===== src/rtl/ms_ureg.sv =====
// rtl/ms_ureg.sv - universal register: clear/preset, enable, hold/load/shift/count with wrap flags
module ms_ureg #(
  parameter int               WIDTH      = 8,
  parameter logic [WIDTH-1:0] PRESET_VAL = {WIDTH{1'b1}}
) (
  input  logic             clk,
  input  logic             clr,
  input  logic             prs,
  input  logic             ce,
  input  logic [2:0]       mode,
  input  logic [WIDTH-1:0] d,
  input  logic             sin,
  output logic [WIDTH-1:0] q,
  output logic [WIDTH-1:0] q_b,
  output logic             sout,
  output logic             tc,
  output logic             ovf
);

  localparam logic [2:0] M_HOLD  = 3'b000;
  localparam logic [2:0] M_LOAD  = 3'b001;
  localparam logic [2:0] M_SHL   = 3'b010;
  localparam logic [2:0] M_SHR   = 3'b011;
  localparam logic [2:0] M_UP    = 3'b100;
  localparam logic [2:0] M_DOWN  = 3'b101;
  localparam logic [2:0] M_UPRLD = 3'b110;

  localparam logic [WIDTH-1:0] ONE = {{(WIDTH-1){1'b0}}, 1'b1};

  logic [WIDTH-1:0] q_next;
  logic             ovf_next;
  logic             q_max;
  logic             q_zero;

  assign q_max  = &q;
  assign q_zero = ~|q;
  assign q_b    = ~q;

  // Next value for an enabled edge, with the wrap that the chosen mode would produce.
  always_comb begin
    q_next   = q;
    ovf_next = 1'b0;
    case (mode)
      M_HOLD:  q_next = q;
      M_LOAD:  q_next = d;
      M_SHL:   q_next = {q[WIDTH-2:0], sin};
      M_SHR:   q_next = {sin, q[WIDTH-1:1]};
      M_UP: begin
        q_next   = q + ONE;
        ovf_next = q_max;
      end
      M_DOWN: begin
        q_next   = q - ONE;
        ovf_next = q_zero;
      end
      M_UPRLD: begin
        q_next   = q_max ? d : q + ONE;
        ovf_next = q_max;
      end
      default: q_next = q;
    endcase
  end

  // Storage with clear > preset > enable priority; ovf only pulses on an enabled wrap.
  always_ff @(posedge clk) begin
    if (clr) begin
      q   <= '0;
      ovf <= 1'b0;
    end else if (prs) begin
      q   <= PRESET_VAL;
      ovf <= 1'b0;
    end else if (!ce) begin
      ovf <= 1'b0;
    end else begin
      q   <= q_next;
      ovf <= ovf_next;
    end
  end

  // Terminal count looks at the current mode and contents only, so it is valid before ce rises.
  always_comb begin
    tc = 1'b0;
    if ((mode == M_UP || mode == M_UPRLD) && q_max) tc = 1'b1;
    if (mode == M_DOWN && q_zero)                   tc = 1'b1;
  end

  // Serial output presents the bit about to be shifted out.
  always_comb begin
    sout = 1'b0;
    if (mode == M_SHL) sout = q[WIDTH-1];
    if (mode == M_SHR) sout = q[0];
  end

endmodule


===== config.mk =====
export PLATFORM = ihp-sg13g2
export DESIGN_NAME = ms_ureg
export DESIGN_NICKNAME = d
export VERILOG_FILES = /design/src/rtl/ms_ureg.sv
export SDC_FILE = /design/constraint.sdc
export NUM_CORES = 1
export LEC_CHECK = 0
export BUFFER_PORTS_ARGS = -buffer_cell sg13g2_buf_2
export CELL_PAD_IN_SITES_DETAIL_PLACEMENT = 0
export CELL_PAD_IN_SITES_GLOBAL_PLACEMENT = 2
export CORE_MARGIN = 30
export CORE_UTILIZATION = 34
export CTS_CLUSTER_SIZE = 4
export DETAILED_ROUTE_END_ITERATION = 16
export PLACE_DENSITY = 0.93
export SLEW_MARGIN = 25
export SYNTH_ARGS = -nofsm -noshare
export SYNTH_HDL_FRONTEND = slang
export SYNTH_SLANG_ARGS = --single-unit

===== constraint.sdc =====
create_clock -name clk -period 3.5 [get_ports clk]
set_input_delay 0.7 -clock clk [delete_from_list [all_inputs] [get_ports clk]]
set_output_delay 0.7 -clock clk [all_outputs]
set_load 0.02 [all_outputs]

==> summary.md, run 1 <==
| Metric | Value |
|---|---|
| Final WL | approximately 5500 um |
| CTS Hold Bufs | 0 |
| Worst hold path startpoint | q[5] |
| Crit path time final | 2.17 ns |
| Cells after synthesis | 145 |
| Num CTS Buffers | 3 |
| Post-CTS setup buffer count | 0 |
| CP Capture Type | output port |
| Total die area | 18100 um^2 |
| Max Fclk | roughly 0.46 GHz |
| Largest net degree at the start of global routing | 9 |
| Final instance area | between 2000 and 2500 um^2 |
| Total grt overflow | 0 |
| Yosys warnings | 1 |
| Worst setup margin | ~1.3 ns |
| Starting Density | a little over a third |
| First-pass GRT wire length | 8240 um |
| Hold WC Path Type | register to register |
| Number of global-route vias before repair | roughly 1200 |
| Period utilization | 61.9% |
| MaxCap Viol Count | 0 |
| Placed Area | roughly 2200 um^2 |
| Slew headroom | between 80% and 90% |
| Final nets | roughly 210 |
| Layout area overhead | 21.0% |
| Share of the core filled with cells | between 40% and 50% |
| Syn avg cell area | around 13 um^2 |
| Pwr dens | around 140 nW/um^2 |
| Post-route ant nets | 0 |
| Ys flop type | dfrbpq_1 |
| DRT iter0 DRCs | between 70 and 80 |
| DR vias | roughly 1200 |
| Share of cells above drive strength 1 | around a fifth |
| Max-fanout violation count | 0 |
| Unrepaired setup endpoints after global routing | no |
| Placed wire-length estimate | 4530 um |
| Metal2 Use GR | about a tenth |
| Mapped cell area | 1900 um^2 |
| DRT Pass-1 Iters | 4 |
| Fin. max-slew vios | 0 |
| DR vias/cell | between 6 and 7 |
| Worst Path Arrival | between 1 and 1.5 ns |
| Cell Rows | 19 |
| Drt drc | 0 |
| Final Setup Violations | 0 |
| #FFs+latches synth | 9 |
| GRT Max-Usage Layer | Metal2 |
| Commonest non-fill, non-tap cells in the layout | 34 x buf_2, 14 x a221oi_1, 13 x buf_1 |
| Die W | around 130 um |
| Skew final | about 0.0013 ns |
| CP Launch Type | input port |
| Global routing usage on Metal3 | about 6.8% |
| Critical path type | input port to output port |
| H-tree depth | 1 |
| Pwr Total | around 0.00031 W |
| CP startpoint | mode[2] |
| Most common cell after layout, fill and taps aside | buf_2 |
| WL/cell | 28.2 um |
| GRT Total Usage | under 10% |
| Setup_tns | 0 ns |
| Initial antenna violation count | 0 |
| Least-Margin Pin Slew | 0.291 ns |
| Routability Congestion | between 0.5 and 0.6 |
| Clk buf depth | 2 |
| Hold Vio Cnt, Final | 0 |
| Gates resized, CTS repair | 0 |
| Register area share after synthesis | a little under a quarter |
| Ant diodes | 0 |
| Crit path max fanout | 7 |
| Tapcells | 0 |
| Latest clock arrival within the worst-skew pair | about 0.17 ns |
| VDD IR max | 0.00115 V |
| Status | completed |
| Grt Metal4 use | 0% |
| Die Span Y | between 100 and 150 um |
| Core box area | 5340 um^2 |
| Pleak | 191 nW |
| Buffers on Ports | 34 |
| Setup WS pre-CTS | around 1.3 ns |
| Critical Path RT | about 2.8 ns |
| Clock Pin Slew Worst Setup and Hold Paths | about 0.040 ns |
| CTS Root Cell | buf_4 |
| Clock sink count | 9 |
| Number of top-level pins | 35 |
| Crit Reg-Reg Startpoint | q[3] |
| Synth cell types | 31 |
| CTS tree | built |
[layout make-up]
class / instances / area, um^2
inverters: 11 / 59.9
repair buffers: 47 / 403
clock inverters: 1 / 5.44
clock buffers: 3 / 43.5
flip-flops and latches: 9 / 441
tie cells: 9 / 65.3
multi-input cells: 114 / 1280
fillers: 380 / 3050
[worst max-delay path, cell delays in order]
cell and delay (ns):
buf_2 0.09, buf_1 0.15, inv_1 0.13, nor3_1 0.14
a21o_1 0.15, buf_2 0.10
[cell families (layout without fill, tap and decap cells)]
family,Yosys count,in the layout,synth area share [%]
compound gates,41,41,25.1
xor+xnor,9,9,6.89
buf+inv,21,62,9.09
flops,9,9,23.3
mux,8,8,7.75
other cells,1,9,0.383
simple gates,56,56,27.6
[cell usage after synthesis, types with 4 or more instances]
cell type,count,area [um^2]
o21ai_1,6,54.4
a221oi_1,14,203
xnor2_1,8,116
inv_1,11,59.9
nor2_1,12,87.1
nand2_1,9,65.3
buf_1,8,58.1
a21oi_1,10,90.7
a22oi_1,7,75.9
dfrbpq_1,9,441
nor3_1,6,54.4
mux2_1,7,127
nor2b_1,5,45.4
nand3_1,5,45.4
nand2b_1,5,45.4
a21o_1,4,50.8
[flip-flops by register name, indices dropped and copies added, names as in the netlist]
name,count
q,8
ovf,1
[final timing paths]
kind          end  slack, ns  cells past startpoint
max reg2reg  q[5]       2.06                      5
max            tc       1.33                      6
min reg2reg  q[5]       0.35                      2
min          q[5]       0.35                      2
[metrics by stage]
stage / hold slack (ns) / instances
global route: 0.393 / 194
global placement: 0.344 / 190
detailed placement: 0.348 / 190
finish: 0.353 / 194
floorplan: 0.512 / 153
CTS: 0.363 / 194
[power by group]
group          internal, W  switching [W]  total (W)
Combinational    0.0000411      0.0000601   0.000101
Clock            0.0000323      0.0000254  0.0000579
Sequential        0.000148     0.00000739   0.000155
[metal layers]
metal	wire length, um	share of wire [%]
Metal2	2700	49
Metal3	2650	48
Metal4	131	2.4
Metal5	0	0
Note: power is estimated with default switching activity, not from simulation.
==> inputs of run 2 (changes only) <==
--- a/config.mk
+++ b/config.mk
@@ -9,10 +9,10 @@
 export CELL_PAD_IN_SITES_DETAIL_PLACEMENT = 0
 export CELL_PAD_IN_SITES_GLOBAL_PLACEMENT = 2
 export CORE_MARGIN = 30
-export CORE_UTILIZATION = 34
+export CORE_UTILIZATION = 32
 export CTS_CLUSTER_SIZE = 4
 export DETAILED_ROUTE_END_ITERATION = 16
-export PLACE_DENSITY = 0.93
+export PLACE_DENSITY = 0.88
 export SLEW_MARGIN = 25
 export SYNTH_ARGS = -nofsm -noshare
 export SYNTH_HDL_FRONTEND = slang
==> constraint.sdc (replaced) <==
create_clock -name clk -period 2.1 [get_ports clk]
set_input_delay 0.42 -clock clk [delete_from_list [all_inputs] [get_ports clk]]
set_output_delay 0.42 -clock clk [all_outputs]
set_load 0.02 [all_outputs]
==> run 2 against run 1 <==
Routed wire length rose by 2.4%. Hold slack improved by 0.020 ns. Clock power rose by 74%. Power rose by 69%. Sequential share of layout area fell by 0.076 points. Count of clock-buffer cells in the layout did not move. Critical path depth fell by 1. First-iteration DRC count fell by 17%. Clock skew rose by 0.0034 ns. Non-clock buffer count rose by 1. Sequential power rose by 68%. Largest power group unchanged.
==> summary.md, run 2 (synthesis gave the netlist of run 1 again) <==
| Metric | Value |
|---|---|
| Crit path time final | between 1.5 and 2 ns |
| CTS Hold Bufs | 0 (unchanged) |
| Status | completed |
| Final Setup Violations | 0 (unchanged) |
| Least-Margin Pin Slew | 0.314 ns (+0.0230 ns) |
| DR vias | 1219 (-0.65%) |
| Layout area overhead | 21.4% |
| CP Launch Type | register |
| Ant diodes | 0 (unchanged) |
| GRT Total Usage | 3.88% (-0.13 points) |
| Worst path slowest cell | dfrbpq_1 |
| WL/cell | 28.8 um (+1.9%) |
| Core box area | 5770 um^2 (+8.0%) |
| Clk buf depth | 2 (unchanged) |
| GRT Max-Usage Layer | Metal2 |
| Routability Congestion | 0.495 (-2.3%) |
| Clock Pin Slew Worst Setup and Hold Paths | 0.05 ns (about the same) |
| Hold WC Path Type | register to register |
| Buffers on Ports | 34 (unchanged) |
| CTS Root Cell | buf_4 |
| CP Capture Type | output port |
| Total die area | 18800 um^2 (+3.4%) |
| Die W | 137 um (+1.7%) |
| Critical Path RT | 1.68 ns (-1.12 ns) |
| Period utilization | slightly above 80% |
| First-pass GRT wire length | 8380 um (+1.7%) |
| Skew final | 0.00464 ns (+0.00336 ns) |
| Unrepaired setup endpoints after global routing | no |
| Num CTS Buffers | 3 (unchanged) |
| Most common cell after layout, fill and taps aside | buf_2 |
| Max-fanout violation count | 0 (unchanged) |
| Grt Metal4 use | 0.0473% (+0.047 points) |
| Global routing usage on Metal3 | 6.46% (-0.30 points) |
| MaxCap Viol Count | 0 (unchanged) |
| DRT iter0 DRCs | 65 (-17%) |
| DRT Pass-1 Iters | 4 (unchanged) |
| DR vias/cell | 6.25 (-1.2%) |
| Largest net degree at the start of global routing | 9 (unchanged) |
| VDD IR max | 0.000959 V (-16%) |
| Max Fclk | ~0.58 GHz |
| Crit path max fanout | 6 (-1) |
| Post-route ant nets | 0 (unchanged) |
| Placed wire-length estimate | 4600 um (+1.4%) |
| Commonest non-fill, non-tap cells in the layout | 35 x buf_2, 14 x a221oi_1, 13 x buf_1 |
| Hold Vio Cnt, Final | 0 (unchanged) |
| Top reg by flops | q |
| Cell Rows | 20 (+1) |
| Latest clock arrival within the worst-skew pair | 0.17 ns (about the same) |
| Metal4 wire len | 81 um (-38%) |
| Gates resized, CTS repair | 0 (unchanged) |
| Clock sink count | 9 (unchanged) |
| Top flop regs | q: 8 flops, ovf: 1 flops |
| Die Span Y | 137 um (+1.7%) |
| Total grt overflow | 0 (unchanged) |
| Pwr dens | 230 nW/um^2 (+68%) |
| Share of cells above drive strength 1 | 21.5% (+0.40 points) |
| Final WL | 5610 um (+2.4%) |
| Final hold slack | 0.372 ns (+0.0195 ns) |
| Slew headroom | 87.5% (-0.92 points) |
| Drt drc | 0 (unchanged) |
| Max incr delay on CP | 0.26 ns (+0.11 ns) |
| Post-CTS setup buffer count | 0 (unchanged) |
| Metal2 Use GR | 9.34% (-0.24 points) |
| Crit path cell chain | and4_2, nand4_1, nor3_1, a21o_1, buf_2 |
| Metal2 WL | 2980 um (+10%) |
| Pleak | 220 nW (+15%) |
| Setup_tns | 0 ns (unchanged) |
| Starting Density | 32.9% (-2.6 points) |
| Initial antenna violation count | 0 (unchanged) |
| WL Metal3 | 2550 um (-3.8%) |
| Final nets | 212 (+0.47%) |
| Max FFs per register | 8 (unchanged) |
| Fin. max-slew vios | 0 (unchanged) |
| Number of top-level pins | 35 (unchanged) |
| Worst Path Arrival | 1.31 ns (-0.16 ns) |
| CTS tree | built |
| H-tree depth | 1 (unchanged) |
| Critical path type | register to output port |
| Number of global-route vias before repair | 1259 (+3.1%) |
| Tapcells | 0 (unchanged) |
## run 2: cell types whose count changed in the layout (fill, tap and decap cells not counted)
cell,delta
buf_2,+1
## run 2: worst paths after layout
check	slack [ns]	depth (start not counted)	start	endpoint
worst min-delay path	0.37	2	q[5]	q[5]
worst min register to register	0.37	2	q[5]	q[5]
worst max-delay path	0.37	5	q[3]	tc
worst max register to register	0.69	5	q[3]	q[6]
## run 2: routing by layer
metal / share of wire (%) / vias up
Metal1: - / 630
Metal2: 53 / 571
Metal3: 45 / 18
Metal4: 1.4 / 0
Metal5: 0 / -
## run 2: final cells by class
| type | count | area (um^2) |
|---|---|---|
| repair buffers | 48 | 412 |
| inverters | 11 | 59.9 |
| clock buffers | 3 | 43.5 |
| multi-input cells | 114 | 1280 |
| flip-flops and latches | 9 | 441 |
| tie cells | 9 | 65.3 |
| clock inverters | 1 | 5.44 |
| fillers | 400 | 3470 |
## run 2: through the flow
step	total power [W]	worst slack, ns	area (um^2)	instances	util [%]
final	0.000529	0.368	2300	195	39.9
after global routing	0.000557	0.258	2300	195	39.9
after CTS	0.000531	0.359	2300	195	39.9
after detailed placement	0.000430	0.530	2250	191	39.1
after global placement	0.000430	0.541	2250	191	39.1
after floorplan	0.000373	0.587	1950	153	-
## run 2: worst max-delay path: cells and delay by family, from the launching register on
family | cells | cell delay, ns
AO/OA/AOI/OAI | 1 | 0.14
buffers and inverters | 1 | 0.10
flip-flops | 1 | 0.26
AND/OR/NAND/NOR | 3 | 0.63
## run 2: power breakdown
group | total, W | internal, W | switching (W)
Sequential | 0.000260 | 0.000246 | 0.0000140
Combinational | 0.000168 | 0.0000689 | 0.0000995
Clock | 0.000101 | 0.0000540 | 0.0000468
==> inputs of run 3 (changes only) <==
==> constraint.sdc (replaced) <==
create_clock -name clk -period 1.8 [get_ports clk]
set_input_delay 0.36 -clock clk [delete_from_list [all_inputs] [get_ports clk]]
set_output_delay 0.36 -clock clk [all_outputs]
set_load 0.02 [all_outputs]
==> run 3 against run 2 <==
Core utilization is 0.50 points higher. Count of clock-buffer cells in the layout stayed put. Register-to-register slack worse by 0.33 ns. Critical endpoint unchanged. Combinational power is 19% higher. Routed wire length is 0.34% higher. Die area stayed put. Critical path type unchanged.
==> summary.md, run 3 (synthesis gave the netlist of run 1 again) <==
| Metric | Value |
|---|---|
| Status | completed |
| Worst path slowest cell | and4_2 |
| Buffers on Ports | 34 (unchanged) |
| Setup_tns | 0 ns (unchanged) |
| Critical path type | register to output port |
| Core box area | 5770 um^2 (unchanged) |
| Grt Metal4 use | 0.0473% (unchanged) |
| Crit path max fanout | 6 (unchanged) |
| Least-Margin Pin Slew | 0.237 ns (-0.0769 ns) |
| Metal4 wire len | 147 um (+81%) |
| Worst Path Arrival | 1.34 ns (+0.03 ns) |
| Cell Rows | 20 (unchanged) |
| CTS tree | built |
| Top reg by flops | q |
| CP Capture Type | output port |
| Metal2 Use GR | 10.0% (+0.69 points) |
| Unrepaired setup endpoints after global routing | no |
| First-pass GRT wire length | 8630 um (+2.9%) |
| FF-to-FF End | q[6] |
| Clock sink count | 9 (unchanged) |
| Crit path cell chain | and4_2, nand4_1, nor3_1, a21o_1, buf_2 |
| Final WL | 5630 um (+0.34%) |
| Latest clock arrival within the worst-skew pair | 0.17 ns (about the same) |
| Clock Pin Slew Worst Setup and Hold Paths | 0.05 ns (about the same) |
| CP startpoint | q[3] |
| CTS Root Cell | buf_4 |
| DRT Pass-1 Iters | 4 (unchanged) |
| Period utilization | 94.6% |
| Top flop regs | q: 8 flops, ovf: 1 flops |
| Max-fanout violation count | 0 (unchanged) |
| Total die area | 18800 um^2 (unchanged) |
| Final nets | 216 (+1.9%) |
| WHS Path Cells | 2 (unchanged) |
| Hold WC Path Type | input port to register |
| Critical Path RT | 1.44 ns (-0.24 ns) |
| Die W | 137 um (unchanged) |
| Final Setup Violations | 0 (unchanged) |
| Metal2 WL | 3000 um (+0.57%) |
| Crit Reg-Reg Startpoint | q[3] |
| Starting Density | 32.9% (unchanged) |
| DRT iter0 DRCs | 61 (-6.2%) |
| Share of cells above drive strength 1 | 21.1% (-0.43 points) |
| Number of global-route vias before repair | 1296 (+2.9%) |
| CTS Hold Bufs | 0 (unchanged) |
| Num CTS Buffers | 3 (unchanged) |
| Die Span Y | 137 um (unchanged) |
| Max FFs per register | 8 (unchanged) |
| Largest net degree at the start of global routing | 9 (unchanged) |
| H-tree depth | 1 (unchanged) |
| Ant diodes | 0 (unchanged) |
| Crit path time final | between 1.5 and 2 ns |
| Routability Congestion | 0.495 (about the same) |
| WL/cell | 28.3 um (-1.7%) |
| Gates resized, CTS repair | 0 (unchanged) |
| WL Metal3 | 2480 um (-2.8%) |
| Tapcells | 0 (unchanged) |
| MaxCap Viol Count | 0 (unchanged) |
| GRT Max-Usage Layer | Metal2 |
| Commonest non-fill, non-tap cells in the layout | 35 x buf_2, 17 x buf_1, 14 x a221oi_1 |
| Drt drc | 0 (unchanged) |
| Hold Vio Cnt, Final | 0 (unchanged) |
| Layout area overhead | 23.0% |
| GRT Total Usage | 3.97% (+0.088 points) |
| Total grt overflow | 0 (unchanged) |
| Max incr delay on CP | 0.27 ns (about the same) |
| Slew headroom | 90.5% (+3.1 points) |
| Placed wire-length estimate | 4710 um (+2.5%) |
| Initial antenna violation count | 0 (unchanged) |
| CP Launch Type | register |
| Pleak | 217 nW (-1.6%) |
| Skew final | 0.00491 ns (+0.000276 ns) |
| R2R cell count | 5 (unchanged) |
| CP Capture Point | tc |
| Global routing usage on Metal3 | 6.24% (-0.22 points) |
| Max Fclk | between 0.5 and 0.6 GHz |
| Number of top-level pins | 35 (unchanged) |
| Setup slack, reg-to-reg | 0.36 ns (-0.33 ns) |
| VDD IR max | 0.00132 V (+38%) |
| Share of the core filled with cells | 40.4% (+0.50 points) |
| Clk buf depth | 2 (unchanged) |
| Post-CTS setup buffer count | 0 (unchanged) |
| DR vias/cell | 6.26 (about the same) |
| Post-route ant nets | 0 (unchanged) |
| Fin. max-slew vios | 0 (unchanged) |
| Most common cell after layout, fill and taps aside | buf_2 |
| Pwr dens | 266 nW/um^2 (+16%) |
| DR vias | 1245 (+2.1%) |
run 3: per-layer routing:
| metal | up-vias | share of wire [%] |
|---|---|---|
| Metal4 | 3 | 2.6 |
| Metal5 | - | 0.12 |
| Metal1 | 638 | - |
| Metal3 | 32 | 44 |
| Metal2 | 572 | 53 |
run 3: stage by stage:
step	power, W	cell area (um^2)	worst slack, ns	instances	hold WS [ns]
2_1_floorplan	0.000435	1950	0.378	153	0.477
3_3_place_gp	0.000503	2280	0.327	195	0.388
3_5_place_dp	0.000506	2280	0.294	195	0.403
4_1_cts	0.000625	2330	0.101	199	0.373
5_1_grt	0.000652	2330	0.0236	199	0.374
6_report	0.000619	2330	0.0968	199	0.368
run 3: critical path: cells and delay by family (launching register included):
family | cells | cell delay [ns]
DFF | 1 | 0.25
and+or+nand+nor | 3 | 0.67
AOI/OAI and AO/OA | 1 | 0.15
buffers and inverters | 1 | 0.10
run 3: power breakdown:
| part | internal [W] | switching (W) |
|---|---|---|
| Sequential | 0.000287 | 0.0000166 |
| Combinational | 0.0000820 | 0.000118 |
| Clock | 0.0000629 | 0.0000527 |
run 3: worst min-delay path by stage:
stage                     start  endpoint  slack (ns)
after detailed placement   q[5]      q[5]        0.40
after CTS                   clr      q[2]        0.37
final                       clr      q[2]        0.37
after global placement     q[5]      q[5]        0.39
after floorplan            d[0]      q[0]        0.48
after global routing        clr      q[2]        0.37
run 3: layout make-up:
type | instances | area (um^2)
tie | 9 | 65.3
clock buffer | 3 | 43.5
sequential | 9 | 441
fill | 408 | 3440
clock inverter | 1 | 5.44
multi-input combinational | 114 | 1280
inverter | 11 | 59.9
timing repair buffer | 52 | 441
